File: src/rtl/mem_arb_pkg.sv
// Shared constants and helpers for the memory arbiter slice.
package mem_arb_pkg;

  localparam int unsigned DEF_NUM_REQ  = 4;
  localparam int unsigned DEF_DEPTH    = 8;
  localparam int unsigned DEF_BIT_SIZE = 16;

  // Upper bound on requesters; sizes the one-hot decode helper.
  localparam int unsigned MAX_REQ     = 8;
  localparam int unsigned MAX_IDX_W   = 3;

  // Index width for n requesters, never below one bit.
  function automatic int unsigned idx_w(input int unsigned n);
    return (n > 1) ? $clog2(n) : 1;
  endfunction

  localparam int unsigned REQ_IDX_W = idx_w(DEF_NUM_REQ);

  // One-hot to binary index; the input must have at most one bit set.
  function automatic logic [MAX_IDX_W-1:0] onehot_to_idx(input logic [MAX_REQ-1:0] oh);
    logic [MAX_IDX_W-1:0] idx;
    idx = '0;
    for (int unsigned i = 0; i < MAX_REQ; i++) begin
      if (oh[i]) idx = idx | MAX_IDX_W'(i);
    end
    return idx;
  endfunction

  // Increment modulo n with an explicit wrap, valid for any n.
  function automatic int unsigned next_ptr(input int unsigned idx, input int unsigned n);
    return (idx >= n - 1) ? 0 : idx + 1;
  endfunction

endpackage

File: src/rtl/mem_arbiter_if.sv
// Requester and memory-side signal bundle of the memory arbiter.
//   slave  : arbiter view (takes requests and memory read data, drives grants,
//            responses and memory control).
//   master : requester/memory environment view (the mirror image).
// Parameters must match the ones of the attached mem_arbiter.
interface mem_arbiter_if
  import mem_arb_pkg::*;
#(
  parameter int unsigned NUM_REQ  = DEF_NUM_REQ,
  parameter int unsigned DEPTH    = DEF_DEPTH,
  parameter int unsigned BIT_SIZE = DEF_BIT_SIZE
);

  logic [NUM_REQ-1:0]          req_valid;
  logic [NUM_REQ-1:0]          req_write;
  logic [NUM_REQ*DEPTH-1:0]    req_addr;
  logic [NUM_REQ*BIT_SIZE-1:0] req_wdata;
  logic [NUM_REQ-1:0]          req_ready;
  logic [NUM_REQ-1:0]          rsp_valid;
  logic [BIT_SIZE-1:0]         rsp_data;
  logic                        mem_write_enable;
  logic [DEPTH-1:0]            mem_write_addr;
  logic [BIT_SIZE-1:0]         mem_data_in;
  logic [DEPTH-1:0]            mem_read_addr;
  logic [BIT_SIZE-1:0]         mem_data_out;

  modport slave (
    input  req_valid, req_write, req_addr, req_wdata, mem_data_out,
    output req_ready, rsp_valid, rsp_data,
    output mem_write_enable, mem_write_addr, mem_data_in, mem_read_addr
  );

  modport master (
    output req_valid, req_write, req_addr, req_wdata, mem_data_out,
    input  req_ready, rsp_valid, rsp_data,
    input  mem_write_enable, mem_write_addr, mem_data_in, mem_read_addr
  );

endinterface

File: src/rtl/rr_arbiter.sv
// Round-robin arbiter: searches upward from its pointer with wrap at N-1,
// first requester found wins; pointer moves past the winner on a grant.
//   clk, rst_n  : clock, async active-low reset (pointer returns to 0)
//   req         : request vector
//   grant       : one-hot grant (combinational)
//   grant_idx   : binary index of the winner (combinational)
//   grant_valid : any grant this cycle (combinational)
module rr_arbiter
  import mem_arb_pkg::*;
#(
  parameter int unsigned N = DEF_NUM_REQ
) (
  input  logic                clk,
  input  logic                rst_n,
  input  logic [N-1:0]        req,
  output logic [N-1:0]        grant,
  output logic [idx_w(N)-1:0] grant_idx,
  output logic                grant_valid
);

  localparam int unsigned IW = idx_w(N);

  logic [IW-1:0] ptr;
  int unsigned   cand;

  // Rotating priority search starting at ptr.
  always_comb begin
    grant = '0;
    cand  = 0;
    for (int unsigned k = 0; k < N; k++) begin
      cand = 32'(ptr) + k;
      if (cand >= N) cand = cand - N;
      if ((grant == '0) && req[cand[IW-1:0]]) grant[cand[IW-1:0]] = 1'b1;
    end
  end

  assign grant_valid = |grant;
  assign grant_idx   = IW'(onehot_to_idx(MAX_REQ'(grant)));

  // Pointer register; holds when nothing is granted.
  always_ff @(posedge clk or negedge rst_n) begin
    if (!rst_n) begin
      ptr <= '0;
    end else if (grant_valid) begin
      ptr <= IW'(next_ptr(32'(grant_idx), N));
    end
  end

endmodule

File: src/rtl/mem_arbiter.sv
// Shares one dual-port memory (async read, sync write) between NUM_REQ
// requesters with independent round-robin arbitration per port.
//   clk, rst_n : clock, async active-low reset
//   bus        : mem_arbiter_if.slave -- requests/grants, one-cycle registered
//                read responses, and the memory read/write port signals
// Grants and memory controls are combinational and forced low in reset.
module mem_arbiter
  import mem_arb_pkg::*;
#(
  parameter int unsigned NUM_REQ  = DEF_NUM_REQ,
  parameter int unsigned DEPTH    = DEF_DEPTH,
  parameter int unsigned BIT_SIZE = DEF_BIT_SIZE
) (
  input  logic          clk,
  input  logic          rst_n,
  mem_arbiter_if.slave  bus
);

  localparam int unsigned IW = idx_w(NUM_REQ);

  logic [NUM_REQ-1:0]  rd_cand, wr_cand;
  logic [NUM_REQ-1:0]  rd_grant, wr_grant;
  logic [IW-1:0]       rd_idx, wr_idx;
  logic                rd_gv, wr_gv;
  logic [NUM_REQ-1:0]  rsp_valid_q;
  logic [BIT_SIZE-1:0] rsp_data_q;

  // Reset gating on the candidates keeps grants and write enable low in reset.
  assign rd_cand = bus.req_valid & ~bus.req_write & {NUM_REQ{rst_n}};
  assign wr_cand = bus.req_valid &  bus.req_write & {NUM_REQ{rst_n}};

  rr_arbiter #(.N(NUM_REQ)) u_rd_arb (
    .clk         (clk),
    .rst_n       (rst_n),
    .req         (rd_cand),
    .grant       (rd_grant),
    .grant_idx   (rd_idx),
    .grant_valid (rd_gv)
  );

  rr_arbiter #(.N(NUM_REQ)) u_wr_arb (
    .clk         (clk),
    .rst_n       (rst_n),
    .req         (wr_cand),
    .grant       (wr_grant),
    .grant_idx   (wr_idx),
    .grant_valid (wr_gv)
  );

  assign bus.req_ready = rd_grant | wr_grant;

  // Operand muxing onto the memory ports; idle ports drive zero.
  assign bus.mem_write_enable = wr_gv;
  assign bus.mem_write_addr   = wr_gv ? bus.req_addr[32'(wr_idx)*DEPTH +: DEPTH]       : '0;
  assign bus.mem_data_in      = wr_gv ? bus.req_wdata[32'(wr_idx)*BIT_SIZE +: BIT_SIZE] : '0;
  assign bus.mem_read_addr    = rd_gv ? bus.req_addr[32'(rd_idx)*DEPTH +: DEPTH]       : '0;

  // Response register: strobe for one cycle, data holds between reads.
  always_ff @(posedge clk or negedge rst_n) begin
    if (!rst_n) begin
      rsp_valid_q <= '0;
      rsp_data_q  <= '0;
    end else begin
      rsp_valid_q <= rd_grant;
      if (rd_gv) rsp_data_q <= bus.mem_data_out;
    end
  end

  assign bus.rsp_valid = rsp_valid_q;
  assign bus.rsp_data  = rsp_data_q;

endmodule

File: src/flat_wrapper.sv
// flat-port wrapper written by rule: the top's interface ports become plain ports
module mem_arbiter_flat import mem_arb_pkg::*;
#(
  parameter int unsigned NUM_REQ  = DEF_NUM_REQ,
  parameter int unsigned DEPTH    = DEF_DEPTH,
  parameter int unsigned BIT_SIZE = DEF_BIT_SIZE
)
  (clk, rst_n, bus_req_valid, bus_req_write, bus_req_addr, bus_req_wdata, bus_mem_data_out, bus_req_ready, bus_rsp_valid, bus_rsp_data, bus_mem_write_enable, bus_mem_write_addr, bus_mem_data_in, bus_mem_read_addr);
  mem_arbiter_if #(.NUM_REQ(NUM_REQ), .DEPTH(DEPTH), .BIT_SIZE(BIT_SIZE)) bus_i ();
  input  logic clk;
  input  logic rst_n;
  input wire logic [$bits(bus_i.req_valid)-1:0] bus_req_valid;
  input wire logic [$bits(bus_i.req_write)-1:0] bus_req_write;
  input wire logic [$bits(bus_i.req_addr)-1:0] bus_req_addr;
  input wire logic [$bits(bus_i.req_wdata)-1:0] bus_req_wdata;
  input wire logic [$bits(bus_i.mem_data_out)-1:0] bus_mem_data_out;
  output wire logic [$bits(bus_i.req_ready)-1:0] bus_req_ready;
  output wire logic [$bits(bus_i.rsp_valid)-1:0] bus_rsp_valid;
  output wire logic [$bits(bus_i.rsp_data)-1:0] bus_rsp_data;
  output wire logic [$bits(bus_i.mem_write_enable)-1:0] bus_mem_write_enable;
  output wire logic [$bits(bus_i.mem_write_addr)-1:0] bus_mem_write_addr;
  output wire logic [$bits(bus_i.mem_data_in)-1:0] bus_mem_data_in;
  output wire logic [$bits(bus_i.mem_read_addr)-1:0] bus_mem_read_addr;
  assign bus_i.req_valid = bus_req_valid;
  assign bus_i.req_write = bus_req_write;
  assign bus_i.req_addr = bus_req_addr;
  assign bus_i.req_wdata = bus_req_wdata;
  assign bus_i.mem_data_out = bus_mem_data_out;
  assign bus_req_ready = bus_i.req_ready;
  assign bus_rsp_valid = bus_i.rsp_valid;
  assign bus_rsp_data = bus_i.rsp_data;
  assign bus_mem_write_enable = bus_i.mem_write_enable;
  assign bus_mem_write_addr = bus_i.mem_write_addr;
  assign bus_mem_data_in = bus_i.mem_data_in;
  assign bus_mem_read_addr = bus_i.mem_read_addr;
  mem_arbiter #(.NUM_REQ(NUM_REQ), .DEPTH(DEPTH), .BIT_SIZE(BIT_SIZE)) u_core (.clk(clk), .rst_n(rst_n), .bus(bus_i));
endmodule
File: config.mk
export PLATFORM = ihp-sg13g2
export DESIGN_NAME = mem_arbiter_flat
export DESIGN_NICKNAME = d
export VERILOG_FILES = /design/src/rtl/mem_arb_pkg.sv /design/src/rtl/mem_arbiter_if.sv /design/src/rtl/rr_arbiter.sv /design/src/rtl/mem_arbiter.sv /design/src/flat_wrapper.sv
export SDC_FILE = /design/constraint.sdc
export NUM_CORES = 1
export LEC_CHECK = 0
export ABC_AREA = 1
export BUFFER_PORTS_ARGS = -buffer_cell sg13g2_buf_4
export CAP_MARGIN = 20
export CORE_MARGIN = 25
export CORE_UTILIZATION = 45
export CTS_CLUSTER_SIZE = 7
export DETAILED_ROUTE_END_ITERATION = 8
export HOLD_SLACK_MARGIN = 0.12
export PLACE_DENSITY = 0.78
export RECOVER_POWER = 100
export SYNTH_ARGS = -nofsm -noshare
export SYNTH_HDL_FRONTEND = slang
export SYNTH_SLANG_ARGS = --single-unit
File: constraint.sdc
create_clock -name clk -period 2.17 [get_ports clk]
set_input_delay 0.434 -clock clk [delete_from_list [all_inputs] [get_ports clk]]
set_output_delay 0.434 -clock clk [all_outputs]
set_load 0.01 [all_outputs]
## After elaboration in Yosys (flattened, before gate mapping)

Cells that the tools add are included.

| operators by class | value |
|---|---|
| $add $sub $neg | 16 |
| order comparisons | 26 |
| shift operators | 3 |
| multiplexer cells | 59 |
| bitwise logic cells | 12 |
| reduce and logical (&&, ||, !) cells | 22 |

Operator list:

| kind | number |
|---|---|
| 32-bit by 6-bit variable part select with 8-bit output | 2 |
| 64-bit by 7-bit variable part select with 16-bit output | 1 |
| 4-bit two-way mux | 8 |
| 2-bit two-way mux | 14 |
| 4-bit OR | 7 |
| 4-bit zero test | 6 |
| 2-bit by 3-bit less-than comparator with 1-bit output (second input constant) | 8 |
| 3-bit >= comparator (second input constant) | 6 |
| 1-bit two-way mux | 18 |
| 4-bit AND | 4 |
| 1-bit binary-select mux with 2-bit select | 8 |
| 1-bit demux with 2-bit select | 8 |
| 2-bit by 1-bit >= comparator with 1-bit output (second input constant) | 8 |
| 16-bit two-way mux | 1 |
| 8-bit two-way mux | 2 |
| 2-bit by 1-bit subtractor with 2-bit output (second input constant) | 8 |
| 1-bit logical AND | 14 |
| 2-bit by 2-bit adder with 3-bit output (second input constant) | 4 |
| 4-bit OR reduction | 2 |
| 2-bit by 1-bit adder with 3-bit output (second input constant) | 2 |
| 2-bit by 3-bit >= comparator with 1-bit output (second input constant) | 2 |
| 2-bit by 1-bit adder with 2-bit output (second input constant) | 2 |
| 2-bit >= comparator (second input constant) | 2 |
| 4-bit NOT | 1 |

| word-level totals | value |
|---|---|
| register bits after elaboration | 24 |
| input bits | 122 |
| output and inout port bits | 57 |
| logic and storage cells | 142 |

## Logic depth before layout (Yosys ltp)

Gate-level depths: netlist of the first run.

| depth | value |
|---|---|
| depth in word-level cells | 21 |
| mapped depth | 22 |

## By module

A second synthesis of the first run with hierarchy kept.

| second synthesis, totals | value |
|---|---|
| cell total of the unflattened synthesis | 553 |
| area total of the unflattened synthesis | 6608.0 um2 |

By module, submodules not included:

| module | instances | cells each | area an instance (um2) |
|---|---|---|---|
| mem_arbiter | 1 | 394 | 4976.9 |
| rr_arbiter (u_core.u_rd_arb) | 1 | 79 | 820.1 |
| rr_arbiter (u_core.u_wr_arb) | 1 | 80 | 811.0 |

## Worst setup path after synthesis of the first run

No wires, ideal clock.

| path | value |
|---|---|
| kind | input-to-output |
| start | in rst_n |
| end | out bus_mem_read_addr[2] |
| arrival time | 1.783 ns |
| required time | 1.736 ns |
| setup slack | -0.047 ns |
| cell stages on the path | 20 |
| cells stage by stage | buf_16 > nand3_1 > nand2_1 > nand3b_1 > nand2_2 > nand2_2 > nor2_1 > nor2b_2 > nand2_2 > nor2_2 > inv_1 > nor2_1 > a21oi_2 > inv_4 > nor2_2 > inv_4 > nor2_2 > buf_16 > buf_16 > a21oi_2 |

| between the ends | value |
|---|---|
| cells in the longest elaborated chain, start to end | 18 |
| elaborated cells on any way between the ends | 28 |
| those cells by class | shift: 1; mux: 16; bitwise: 4; reduce/logical: 7 |

RTL lines:

| what | RTL line | source |
|---|---|---|
| start, declared | flat_wrapper.sv:11 | `input logic rst_n;` |
| 4-bit AND (*) | mem_arbiter.sv:29 | `assign rd_cand = bus.req_valid & ~bus.req_write & {NUM_REQ{rst_n}};` |
| 1-bit binary-select mux with 2-bit select | rr_arbiter.sv:33 | `if ((grant == '0) && req[cand[IW-1:0]]) grant[cand[IW-1:0]] = 1'b1;` |
| 1-bit two-way mux (not written as such) | rr_arbiter.sv:33 |  |
| 4-bit two-way mux | rr_arbiter.sv:33 |  |
| 4-bit zero test | rr_arbiter.sv:33 |  |
| 1-bit logical AND | rr_arbiter.sv:33 |  |
| 4-bit two-way mux | rr_arbiter.sv:33 |  |
| 4-bit zero test | rr_arbiter.sv:33 |  |
| (+2 left out) | - |  |
| 4-bit zero test | rr_arbiter.sv:33 |  |
| 1-bit logical AND | rr_arbiter.sv:33 |  |
| 4-bit two-way mux (*) | rr_arbiter.sv:33 |  |
| net u_core.rd_grant[1] | mem_arbiter.sv:22 | `logic [NUM_REQ-1:0] rd_grant, wr_grant;` |
| 1-bit two-way mux | mem_arb_pkg.sv:24 | `if (oh[i]) idx = idx \| MAX_IDX_W'(i);` |
| 2-bit two-way mux (2 in a row) | mem_arb_pkg.sv:24 |  |
| 32-bit by 6-bit variable part select with 8-bit output | mem_arbiter.sv:56 | `assign bus.mem_read_addr = rd_gv ? bus.req_addr[32'(rd_idx)*DEPTH +: DEPTH] : '0;` |
| 8-bit two-way mux (*) | mem_arbiter.sv:56 |  |
| end, declared | flat_wrapper.sv:23 | `output wire logic [$bits(bus_i.mem_read_addr)-1:0] bus_mem_read_addr;` |

The timed path passes the listed nets; every way through them passes the cells marked *. The select of a mux whose other input is x is not followed.

## Final worst setup path of the first run

| path | value |
|---|---|
| start | in rst_n |
| end | out bus_mem_data_in[11] |

| between the ends | value |
|---|---|
| cells in the longest elaborated chain, start to end | 18 |
| elaborated cells on any way between the ends | 28 |
| those cells by class | shift: 1; mux: 16; bitwise: 4; reduce/logical: 7 |

RTL lines:

| what | RTL line | source |
|---|---|---|
| 4-bit AND (*) | mem_arbiter.sv:30 | `assign wr_cand = bus.req_valid & bus.req_write & {NUM_REQ{rst_n}};` |
| 1-bit binary-select mux with 2-bit select | rr_arbiter.sv:33 |  |
| 1-bit two-way mux (not written as such) | rr_arbiter.sv:33 |  |
| 4-bit two-way mux | rr_arbiter.sv:33 |  |
| 4-bit zero test | rr_arbiter.sv:33 |  |
| 1-bit logical AND | rr_arbiter.sv:33 |  |
| 4-bit two-way mux | rr_arbiter.sv:33 |  |
| 4-bit zero test | rr_arbiter.sv:33 |  |
| 1-bit logical AND | rr_arbiter.sv:33 |  |
| 4-bit two-way mux | rr_arbiter.sv:33 |  |
| 4-bit zero test | rr_arbiter.sv:33 |  |
| 1-bit logical AND | rr_arbiter.sv:33 |  |
| 4-bit two-way mux (*) | rr_arbiter.sv:33 |  |
| 1-bit two-way mux | mem_arb_pkg.sv:24 |  |
| 2-bit two-way mux (2 in a row) | mem_arb_pkg.sv:24 |  |
| 64-bit by 7-bit variable part select with 16-bit output | mem_arbiter.sv:55 | `assign bus.mem_data_in = wr_gv ? bus.req_wdata[32'(wr_idx)*BIT_SIZE +: BIT_SIZE] : '0;` |
| 16-bit two-way mux (*) | mem_arbiter.sv:55 |  |
| end, declared | flat_wrapper.sv:22 | `output wire logic [$bits(bus_i.mem_data_in)-1:0] bus_mem_data_in;` |

Mark *: on every way between the ends. The rest lies on a longest branch, timed or not. The select of a mux whose other input is x is not followed.

==> metrics.md, run 1 <==
| Metric | Value |
|---|---|
| Status | `complete, but fails checks` |
| Failing checks | `setup timing` |
| GRT Overall Usage | `10.83%` |
| Skew-Pair Late Insertion Delay | `0.19 ns` |
| Clock slew seen by the registers of the worst setup and hold paths | `0.05 ns` |
| Crit path DAT | `between 2 and 2.5 ns` |
| DRT Wirelength | `24.06 mm` |
| Post-route DRC | `0` |
| Commonest non-fill, non-tap cell in the layout | `buf_4` |
| Clock period minus worst slack | `2.724 ns` |
| Final clock skew | `0.007472 ns` |
| CP Launch Type | `input pin` |
| Slowest stage delay, CP | `0.21 ns` |
| Area grow syn2layout | `82.50%` |
| CTS tree | `built` |
| Commonest cells after routing, fill and taps aside | `175 x buf_4, 111 x buf_1, 84 x nand2b_1` |
| Root Driver | `buf_4` |
| DP Area | `8794 sq um` |
| Share of cells above drive strength 1 | `42.07%` |
| Avg WL per Cell | `28.92 um` |
| Yosys top cell area share | `21.28%` |
| Drt first pass iters | `4` |
| Post-Syn Nets | `624` |
| Period utilization | `125.5%` |
| Initial antenna violation count | `0` |
| Final max-slew violation count | `0` |
| Clock sink total | `24` |
| Synth Instances | `502` |
| Tap cell count | `0` |
| Dominant synthesized flop cell | `dfrbpq_1` |
| Synth area leader | `dfrbpq_1` |
| Hold_ws | `0.3067 ns` |
| Slew headroom | `89.67%` |
| Vias in the first global route | `approximately 4400` |
| Final GP Congestion | `0.6227` |
| Nets | `956` |
| Cts hold-fix bufs | `0` |
| Post-route cell area | `10080 sq um` |
| Unrepaired setup endpoints after global routing | `yes` |
| Flops & latches, synth | `24` |
| Final Hold Vio Count | `0` |
| Worst Path Max Fanout | `8` |
| Crit end category | `primary output` |
| Total CTS buffers | `5` |
| Synth top area cells | `dfrbpq_1 21%, nand2b_1 14%, nand3_1 13%` |
| # fillers | `~380` |
| Cell area after technology mapping | `5525 sq um` |
| Fmax | `367.1 MHz` |
| Min-Delay Path Class | `flip-flop to flip-flop` |
| Die Width | `approximately 160 um` |
| Antenna Violating Nets Remaining | `0` |
| Core ar. | `approximately 12000 sq um` |
| Top Ports | `179` |
| GRT Residual Overflow | `0` |
| Starting DRT DRC Count | `520` |
| Via Count | `4739` |
| Initial core utilization | `47.49%` |
| Post-synthesis sequential area ratio | `about a fifth` |
| Die area | `about 26000 sq um` |
| FP Rows | `28` |
| Critical Path Most Common Cell | `nand3_1` |
| Slowest-stage cell, CP | `nor2b_2` |
| Via/cell ratio | `5.696` |
| Final Util | `86.67%` |
| Max-fanout violation count | `0` |
| Final worst slack | `-0.5539 ns` |
| Max-cap violation count | `0` |
| Data required time of the critical path | `1.74 ns` |
| Buffers on Ports | `around 180` |
| Largest net degree at the start of global routing | `9` |
| Placed Cells | `approximately 770` |
| Final setup fails | `57` |
| Global-route wire length before repair | `31.61 mm` |
| Yosys warning total | `1` |
| N_diodes | `0` |
| Worst-margin pin slew | `0.2589 ns` |
| HPWL Detailed | `16.68 mm` |
| Avg Cell Area, Syn | `between 10 and 15 sq um` |
| Crit-path cells | `buf_16 -> nand3_1 -> nand2_1 -> o21ai_1 -> nand2_1 -> nor2b_2 -> buf_1 -> nor2_1 -> a21oi_2 -> inv_1 -> a21oi_2 -> nand3_1 -> buf_8 -> buf_1 -> nand2b_1 -> nand3_1 -> nand2_2 -> buf_4` |
| Fin cells | `832` |
| H-tree depth | `2` |
| Clk buf depth | `2` |
| Die height | `160.8 um` |
| WS Path Type | `input pin to primary output` |
| Unique masters post-synth | `28` |
-- critical path, delay by kind of cell --
family | cells | cell delay (ns)
compound gates | 3 | 0.30
buf+inv | 6 | 0.57
simple gates | 9 | 0.98
-- layer usage --
layer	GRT usage (%)	vias to the layer above	routed length, um
Metal1	-	2263	-
Metal2	26.51	2133	11090
Metal3	17.33	343	10650
Metal4	0.5216	0	2316
Metal5	0	-	0
-- sequential cells by signal (all words and copies together) (netlist names) --
name,flops
u_core.u_wr_arb.ptr,2
u_core.u_rd_arb.ptr,2
u_core.bus.rsp_valid,4
u_core.bus.rsp_data,16
-- final timing paths --
| path | start | endpoint | slack (ns) | depth (start not counted) |
|---|---|---|---|---|
| max in group asynchronous | rst_n | u_core.u_rd_arb.ptr[1] | 1.22 | 3 |
| min | u_core.bus.rsp_data[6] | u_core.bus.rsp_data[6] | 0.31 | 2 |
| min in group asynchronous | rst_n | u_core.bus.rsp_data[7] | 0.62 | 2 |
| min reg2reg | u_core.bus.rsp_data[6] | u_core.bus.rsp_data[6] | 0.31 | 2 |
| max reg2reg | u_core.u_rd_arb.ptr[0] | u_core.u_rd_arb.ptr[1] | -0.18 | 21 |
| max | rst_n | bus_mem_data_in[11] | -0.55 | 18 |
-- stage by stage --
step	setup TNS, ns	setup slack, ns
floorplan	-0.3143	-0.02726
global placement	-10.44	-0.2763
detailed placement	-15.66	-0.3817
CTS	-9.701	-0.3000
global route	-27.69	-0.6717
finish	-20.70	-0.5539
-- cell usage after synthesis (5+ instances only) --
| library cell | number |
|---|---|
| inv_1 | 56 |
| nand2_2 | 30 |
| buf_16 | 5 |
| nor2_1 | 31 |
| nand2b_1 | 84 |
| nand3_1 | 78 |
| dfrbpq_1 | 24 |
| o21ai_1 | 39 |
| buf_4 | 5 |
| nor2_2 | 10 |
| buf_8 | 6 |
| nand2_1 | 86 |
| a21oi_1 | 9 |
-- timing repair --
item | in CTS | in global routing
gates resized for setup | 59 | 51
endpoints found under the hold margin | 0 | 0
setup buffers | 44 | 30
setup endpoints to repair | 52 | 56
pin swaps | 53 | 58
-- final cells by class --
type	instances	area (sq um)	area share, %
Timing Repair Buffer	348	4803	47.63
Sequential cell	24	1179	11.70
Inverter	65	411.9	4.085
Multi-Input combinational cell	390	3616	35.86
Clock buffer	5	72.58	0.7198
-- cell families (layout without fill, tap and decap cells) --
group,count (synthesis),after routing,share of synthesized area [%]
AOI/OAI and AO/OA,52,52,8.933
buffers and inverters,88,418,16.19
DFF,24,24,21.28
and+or+nand+nor,338,338,53.60
Power of run 1 is not shown: default switching activity piles up to over one toggle a cycle in this logic, so the estimate is an artifact.
==> run 2: changes to the inputs <==
- ABC_AREA: 1 -> 0
- CORE_UTILIZATION: 45 -> 41
- PLACE_DENSITY: 0.78 -> 0.79
==> run 2 against run 1 <==
Net effect: the run now ends clean; die area down 9.5%; sequential share of layout area increased by 4.5 points; critical path type unchanged; maximum frequency grew 31%; synthesized cell count is 36% lower; core utilization is 15 points lower; cell area fell by 28%; cell count shrank 35%; via count down 36%; highest routed layer unchanged; synthesized area down 21%; wire length shrank 31%; count of clock-buffer cells in the layout stayed put.
==> metrics.md, run 2 <==
| Metric | Value |
|---|---|
| Top-count cell post-synth | `mux2_1` |
| FP Rows | `26` |
| Synth area leader | `dfrbpq_1` |
| Slowest stage delay, CP | `0.19 ns` |
| GRT Overall Usage | `9.427%` |
| Period utilization | `between 90% and 100%` |
| Data required time of the critical path | `roughly 1.7 ns` |
| LEAKAGE | `245.3 nW` |
| GRT Metal4 Usage | `less than 1%` |
| Slew headroom | `89.72%` |
| Nets | `about 660` |
| Core ar. | `10050 sq um` |
| Skew-Pair Late Insertion Delay | `0.19 ns` |
| Power Dens Cells | `233.5 nW/um^2` |
| Pwr Total | `0.001693 W` |
| Worst VDD drop | `0.007517 V` |
| WS Path Type | `input pin to primary output` |
| Max-fanout violation count | `0` |
| Metal3 usage | `17.23%` |
| Synth top cells by count | `48 x mux2_1, 45 x o21ai_1, 44 x nand2_1` |
| Die area | `23400 sq um` |
| HPWL Detailed | `approximately 15 mm` |
| Clock slew seen by the registers of the worst setup and hold paths | `0.04 ns` |
| Top Ports | `179` |
| Final GP Congestion | `0.6434` |
| Yosys warning total | `1` |
| Avg Cell Area, Syn | `13.59 sq um` |
| Post-synthesis sequential area ratio | `27.05%` |
| GRT Residual Overflow | `0` |
| Crit-path cells | `buf_4 -> nand3_1 -> buf_2 -> nand2b_1 -> a21o_1 -> nand2_2 -> buf_2 -> mux2_1 -> a21o_1 -> buf_8` |
| Clock sink total | `24` |
| Global-route wire length before repair | `between 20 and 25 mm` |
| H-tree depth | `2` |
| Worst Path Max Fanout | `8` |
| Initial core utilization | `43.26%` |
| Antenna Violating Nets Remaining | `0` |
| CP Launch Type | `input pin` |
| Commonest cells after routing, fill and taps aside | `165 x buf_4, 52 x buf_1, 48 x mux2_1` |
| Status | `completed` |
| Worst-margin pin slew | `0.2577 ns` |
| Reg2Reg Setup Slack | `between 0.5 and 0.6 ns` |
| Initial antenna violation count | `0` |
| Clk buf depth | `2` |
| Share of cells above drive strength 1 | `35.25%` |
| Die height | `roughly 150 um` |
| Yosys top cell area share | `27.05%` |
| Vias in the first global route | `3256` |
| Post-route cell area | `a little over 7000 sq um` |
| HP Start | `u_core.bus.rsp_data[2]` |
| Final setup fails | `0` |
| Total CTS buffers | `5` |
| DRT Wirelength | `16.68 mm` |
| FF-to-FF End | `u_core.bus.rsp_data[8]` |
| Post-Syn Nets | `442` |
| DP Area | `7111 sq um` |
| Final max-slew violation count | `0` |
| WHS Path Cells | `1` |
| Clock period minus worst slack | `2.080 ns` |
| Max-cap violation count | `0` |
| Tap cell count | `0` |
| Crit end category | `primary output` |
| Top Usage Layer GRT | `Metal2` |
| Area grow syn2layout | `66.78%` |
| R2r worst-path depth | `8` |
| Dominant synthesized flop cell | `dfrbpq_1` |
| CTS tree | `built` |
| WP buf/inv | `4` |
| Slowest-stage cell, CP | `mux2_1` |
| N_diodes | `0` |
| Cell area after technology mapping | `4347 sq um` |
| Crit path DAT | `1.65 ns` |
| Min-Delay Path Class | `flip-flop to flip-flop` |
| Fmax | `between 400 and 500 MHz` |
| Worst Hold End | `u_core.bus.rsp_data[2]` |
| Die Width | `between 150 and 200 um` |
| Unique masters post-synth | `23` |
| Final clock skew | `0.004579 ns` |
| Worst flop-to-flop path startpoint | `u_core.u_rd_arb.ptr[0]` |
| Via Count | `around 3000` |
| Buffers on Ports | `178` |
| Synth top area cells | `dfrbpq_1 27%, mux2_1 20%, a21o_1 10%` |
| Via/cell ratio | `around 5.7` |
| Post-route DRC | `0` |
| Max reg flops | `16` |
| Hold_ws | `~0.32 ns` |
| Flops & latches, synth | `24` |
| Root Driver | `buf_4` |
| Synth Instances | `320` |
| Starting DRT DRC Count | `353` |
| Delay-heaviest family, CP | `buffers and inverters` |
| Avg WL per Cell | `between 30 and 40 um` |
| Metal2 GRT Util | `20.73%` |
| Final Hold Vio Count | `0` |
| Commonest non-fill, non-tap cell in the layout | `buf_4` |
| Unrepaired setup endpoints after global routing | `yes` |
| Drt first pass iters | `4` |
| Largest net degree at the start of global routing | `9` |
-- run 2: cell types whose count changed after synthesis, moves of 29 or more --
cell	change
mux2_1	+48
nand2_1	-42
a21o_1	+35
inv_1	-46
nand3_1	-68
nand2_2	-29
nand2b_1	-76
-- run 2: final cells by class --
type / count / area [sq um]
timing repair buffer: 236 / 3032
sequential: 24 / 1176
clock buffer: 5 / 72.58
inverter: 10 / 54.43
fill: 476 / 2798
multi-input combinational: 264 / 2916
-- run 2: repair_timing --
action / in CTS / in global routing
setup buffers: 0 / 12
resized for setup: 1 / 21
hold buffers: 0 / 0
setup endpoints to repair: 1 / 31
pin swaps: 0 / 5
-- run 2: kinds of logic after synthesis --
kind of cell	Yosys count	synth area share (%)
buffers and inverters	32	6.135
AO/OA/AOI/OAI	109	26.96
flip-flops	24	27.05
AND/OR/NAND/NOR	107	19.83
multiplexers	48	20.03
-- run 2: metal layers --
| layer | routed length, um | share of wire, % |
|---|---|---|
| Metal5 | 0 | 0 |
| Metal2 | 7352 | 44 |
| Metal3 | 8779 | 53 |
| Metal4 | 552 | 3.3 |
-- run 2: stage by stage --
stage / TNS [ns] / setup slack, ns / utilization, % / cells
3_5_place_dp: 0 / 0.008550 / 70.77 / 522
5_1_grt: -0.02835 / -0.01017 / 72.16 / 539
4_1_cts: 0 / 0.01943 / 71.51 / 527
2_1_floorplan: 0 / 0.1773 / - / 320
6_report: 0 / 0.09048 / 72.16 / 539
3_3_place_gp: 0 / 0.05274 / 70.77 / 522
-- run 2: worst reg2reg max path, stage delays in order (launching register included) --
cell and delay (ns):
dfrbpq_1 0.22, inv_1 0.11, o21ai_1 0.06, nand2_1 0.07, a221oi_1 0.20, buf_1 0.22
nand3b_1 0.17, buf_1 0.22, mux2_1 0.21
-- run 2: how the worst max path moves through the flow --
stage,end,from,depth (start not counted)
2_1_floorplan,bus_mem_data_in[0],bus_req_write[1],8
3_3_place_gp,bus_mem_data_in[13],rst_n,11
3_5_place_dp,bus_mem_data_in[0],rst_n,11
4_1_cts,bus_mem_data_in[5],rst_n,11
5_1_grt,bus_mem_data_in[4],rst_n,12
6_report,bus_mem_data_in[0],rst_n,10
-- run 2: where the power goes --
part	switching (W)	internal (W)
Sequential	0.0000435	0.000740
Combinational	0.000319	0.000419
Clock	0.0000873	0.0000848
Total	0.000450	0.00124
Power figures use the tool's default switching activity.
==> run 3: changes to the inputs <==
- CTS_CLUSTER_DIAMETER: unset -> 100
- GPL_TIMING_DRIVEN: unset -> 0
- SETUP_SLACK_MARGIN: unset -> 0.3
==> run 3 against run 2 <==
Net effect: sequential power rose by 2%; count of clock-buffer cells in the layout did not move; hold slack better by 0.0092 ns; first-iteration DRC count fell by 14%; flip-flop and latch count unchanged; via count is 19% higher; the run now ends with setup timing unresolved; non-clock buffer count increased by 54; highest routed layer is now Metal5; combinational power grew 33%; largest power group is now combinational logic; sequential share of layout area is 2.7 points lower; die area unchanged; clock skew grew 0.0022 ns.
==> metrics.md, run 3 (same netlist as run 2, synthesis figures left out) <==
| Metric | Value |
|---|---|
| Clock sink total | `24` |
| Nets | `717` |
| Largest net degree at the start of global routing | `9` |
| Starting DRT DRC Count | `305` |
| Via/cell ratio | `6.113` |
| HPWL Detailed | `15.51 mm` |
| WS Path Type | `input pin to primary output` |
| Crit end category | `primary output` |
| Worst VDD drop | `around 0.0057 V` |
| LEAKAGE | `a little over 200 nW` |
| Register Area | `1176 sq um` |
| H-tree depth | `2` |
| Delay-heaviest family, CP | `buffers and inverters` |
| Metal2 GRT Util | `26.49%` |
| GRT Residual Overflow | `0` |
| Via Count | `3625` |
| Slew headroom | `89.87%` |
| Data required time of the critical path | `1.74 ns` |
| Top Ports | `179` |
| CTS tree | `built` |
| Initial core utilization | `43.26%` |
| Switching Power | `0.0005495 W` |
| Antenna Violating Nets Remaining | `0` |
| Failing checks | `setup timing` |
| Fmax | `425.8 MHz` |
| Multi-input logic area | `3021 sq um` |
| Die height | `153.0 um` |
| Reg power frac | `40.6%` |
| Core ar. | `10050 sq um` |
| Final Hold Vio Count | `0` |
| Status | `complete, but fails checks` |
| N_diodes | `0` |
| Slowest-stage cell, CP | `o21ai_1` |
| Worst-margin pin slew | `0.2541 ns` |
| Max reg flops | `16` |
| Final clock skew | `~0.0068 ns` |
| Buffers on Ports | `178` |
| Initial antenna violation count | `0` |
| Critical Path Most Common Cell | `buf_16` |
| Avg WL per Cell | `~35 um` |
| Period utilization | `108.2%` |
| Worst Path Max Fanout | `8` |
| Comb pwr share | `about 50%` |
| Final setup fails | `35` |
| Metal3 usage | `18.84%` |
| Max-cap violation count | `0` |
| Unrepaired setup endpoints after global routing | `yes` |
| Tap cell count | `0` |
| CP Launch Type | `input pin` |
| Area grow syn2layout | `99.54%` |
| Sw frac | `27.92%` |
| Power Dens Cells | `226.9 nW/um^2` |
| Clk buf depth | `2` |
| Clock power frac | `9.3%` |
| Final GP Congestion | `slightly above 0.6` |
| Die Width | `153.0 um` |
| Die area | `~23000 sq um` |
| Placed Cells | `approximately 520` |
| GRT Overall Usage | `11.19%` |
| Slowest stage delay, CP | `0.20 ns` |
| Cts hold-fix bufs | `0` |
| Final max-slew violation count | `0` |
| Int Power | `0.001418 W` |
| Vias in the first global route | `3576` |
| Drt first pass iters | `5` |
| Fin cells | `593` |
| GRT Metal4 Usage | `0.2695%` |
| Pwr Total | `0.001968 W` |
| Crit path DAT | `1.91 ns` |
| Total CTS buffers | `5` |
| Clock period minus worst slack | `2.349 ns` |
| Min-Delay Path Class | `flip-flop to flip-flop` |
| Final worst slack | `-0.1787 ns` |
| Max-fanout violation count | `0` |
| Crit-path cells | `buf_16 -> buf_16 -> buf_16 -> buf_1 -> buf_16 -> buf_16 -> buf_16 -> buf_16 -> a21o_1 -> a22oi_1 -> o21ai_1 -> mux2_1 -> a221oi_1 -> buf_4` |
| WP buf/inv | `9` |
| Final Util | `86.33%` |
| Global-route wire length before repair | `28.44 mm` |
| # fillers | `approximately 320` |
| Share of cells above drive strength 1 | `46.37%` |
| Commonest cells after routing, fill and taps aside | `186 x buf_4, 48 x buf_1, 48 x mux2_1` |
| Commonest non-fill, non-tap cell in the layout | `buf_4` |
| Post-route DRC | `0` |
| Top Usage Layer GRT | `Metal2` |
| DRT Wirelength | `20.75 mm` |
| Root Driver | `buf_4` |
| FP Rows | `26` |
| Skew-Pair Late Insertion Delay | `~0.2 ns` |
| Clock slew seen by the registers of the worst setup and hold paths | `0.04 ns` |
[run 3: final cells by class]
| class | count | area share, % |
|---|---|---|
| Timing Repair Buffer | 268 | 45.49 |
| Multi-Input combinational cell | 264 | 34.83 |
| Sequential cell | 24 | 13.55 |
| Buffer | 22 | 4.643 |
| Clock buffer | 5 | 0.8366 |
| Inverter | 10 | 0.6484 |
[run 3: final timing paths]
check,startpoint,end,slack [ns],depth (start not counted)
worst min register to register,u_core.bus.rsp_data[7],u_core.bus.rsp_data[7],0.33,1
max in group asynchronous,rst_n,u_core.bus.rsp_valid[3],0.94,5
worst min-delay path,u_core.bus.rsp_data[7],u_core.bus.rsp_data[7],0.33,1
worst max-delay path,rst_n,bus_mem_read_addr[2],-0.18,14
min in group asynchronous,rst_n,u_core.bus.rsp_data[3],0.52,3
worst max register to register,u_core.u_rd_arb.ptr[1],u_core.bus.rsp_data[11],0.41,11
[run 3: layer usage]
| layer | part of all wire (%) | up-vias | wire [um] |
|---|---|---|---|
| Metal1 | - | 1707 | - |
| Metal2 | 47 | 1730 | 9709 |
| Metal3 | 48 | 186 | 9951 |
| Metal4 | 5.2 | 2 | 1079 |
| Metal5 | 0.034 | - | 7 |
[run 3: per-stage QoR]
stage                     setup WS [ns]  hold WS, ns  instance area, sq um  setup TNS (ns)
final                           -0.1787       0.3284                  8675          -4.299
after global routing            -0.2397       0.3375                  8675          -7.150
after global placement          -0.4251       0.3115                  6931          -10.38
after CTS                       -0.1221       0.3286                  8357          -2.387
after detailed placement        -0.8571       0.3133                  7112          -28.44
after floorplan                  0.1773       0.3248                  4347               0
[run 3: what timing repair did]
item                                    CTS  global route
setup buffers                            50            15
gates resized for setup                 113            29
pin swaps                                18            13
endpoints found under the setup margin   57            55
[run 3: power by group through the flow]
stage          combinational [W]  clock, W  sequential (W)
2_1_floorplan           0.000324         0        0.000803
3_3_place_gp            0.000756         0        0.000790
3_5_place_dp            0.000788         0        0.000796
4_1_cts                 0.000928  0.000180        0.000791
5_1_grt                  0.00104  0.000199        0.000806
6_report                0.000985  0.000184        0.000800
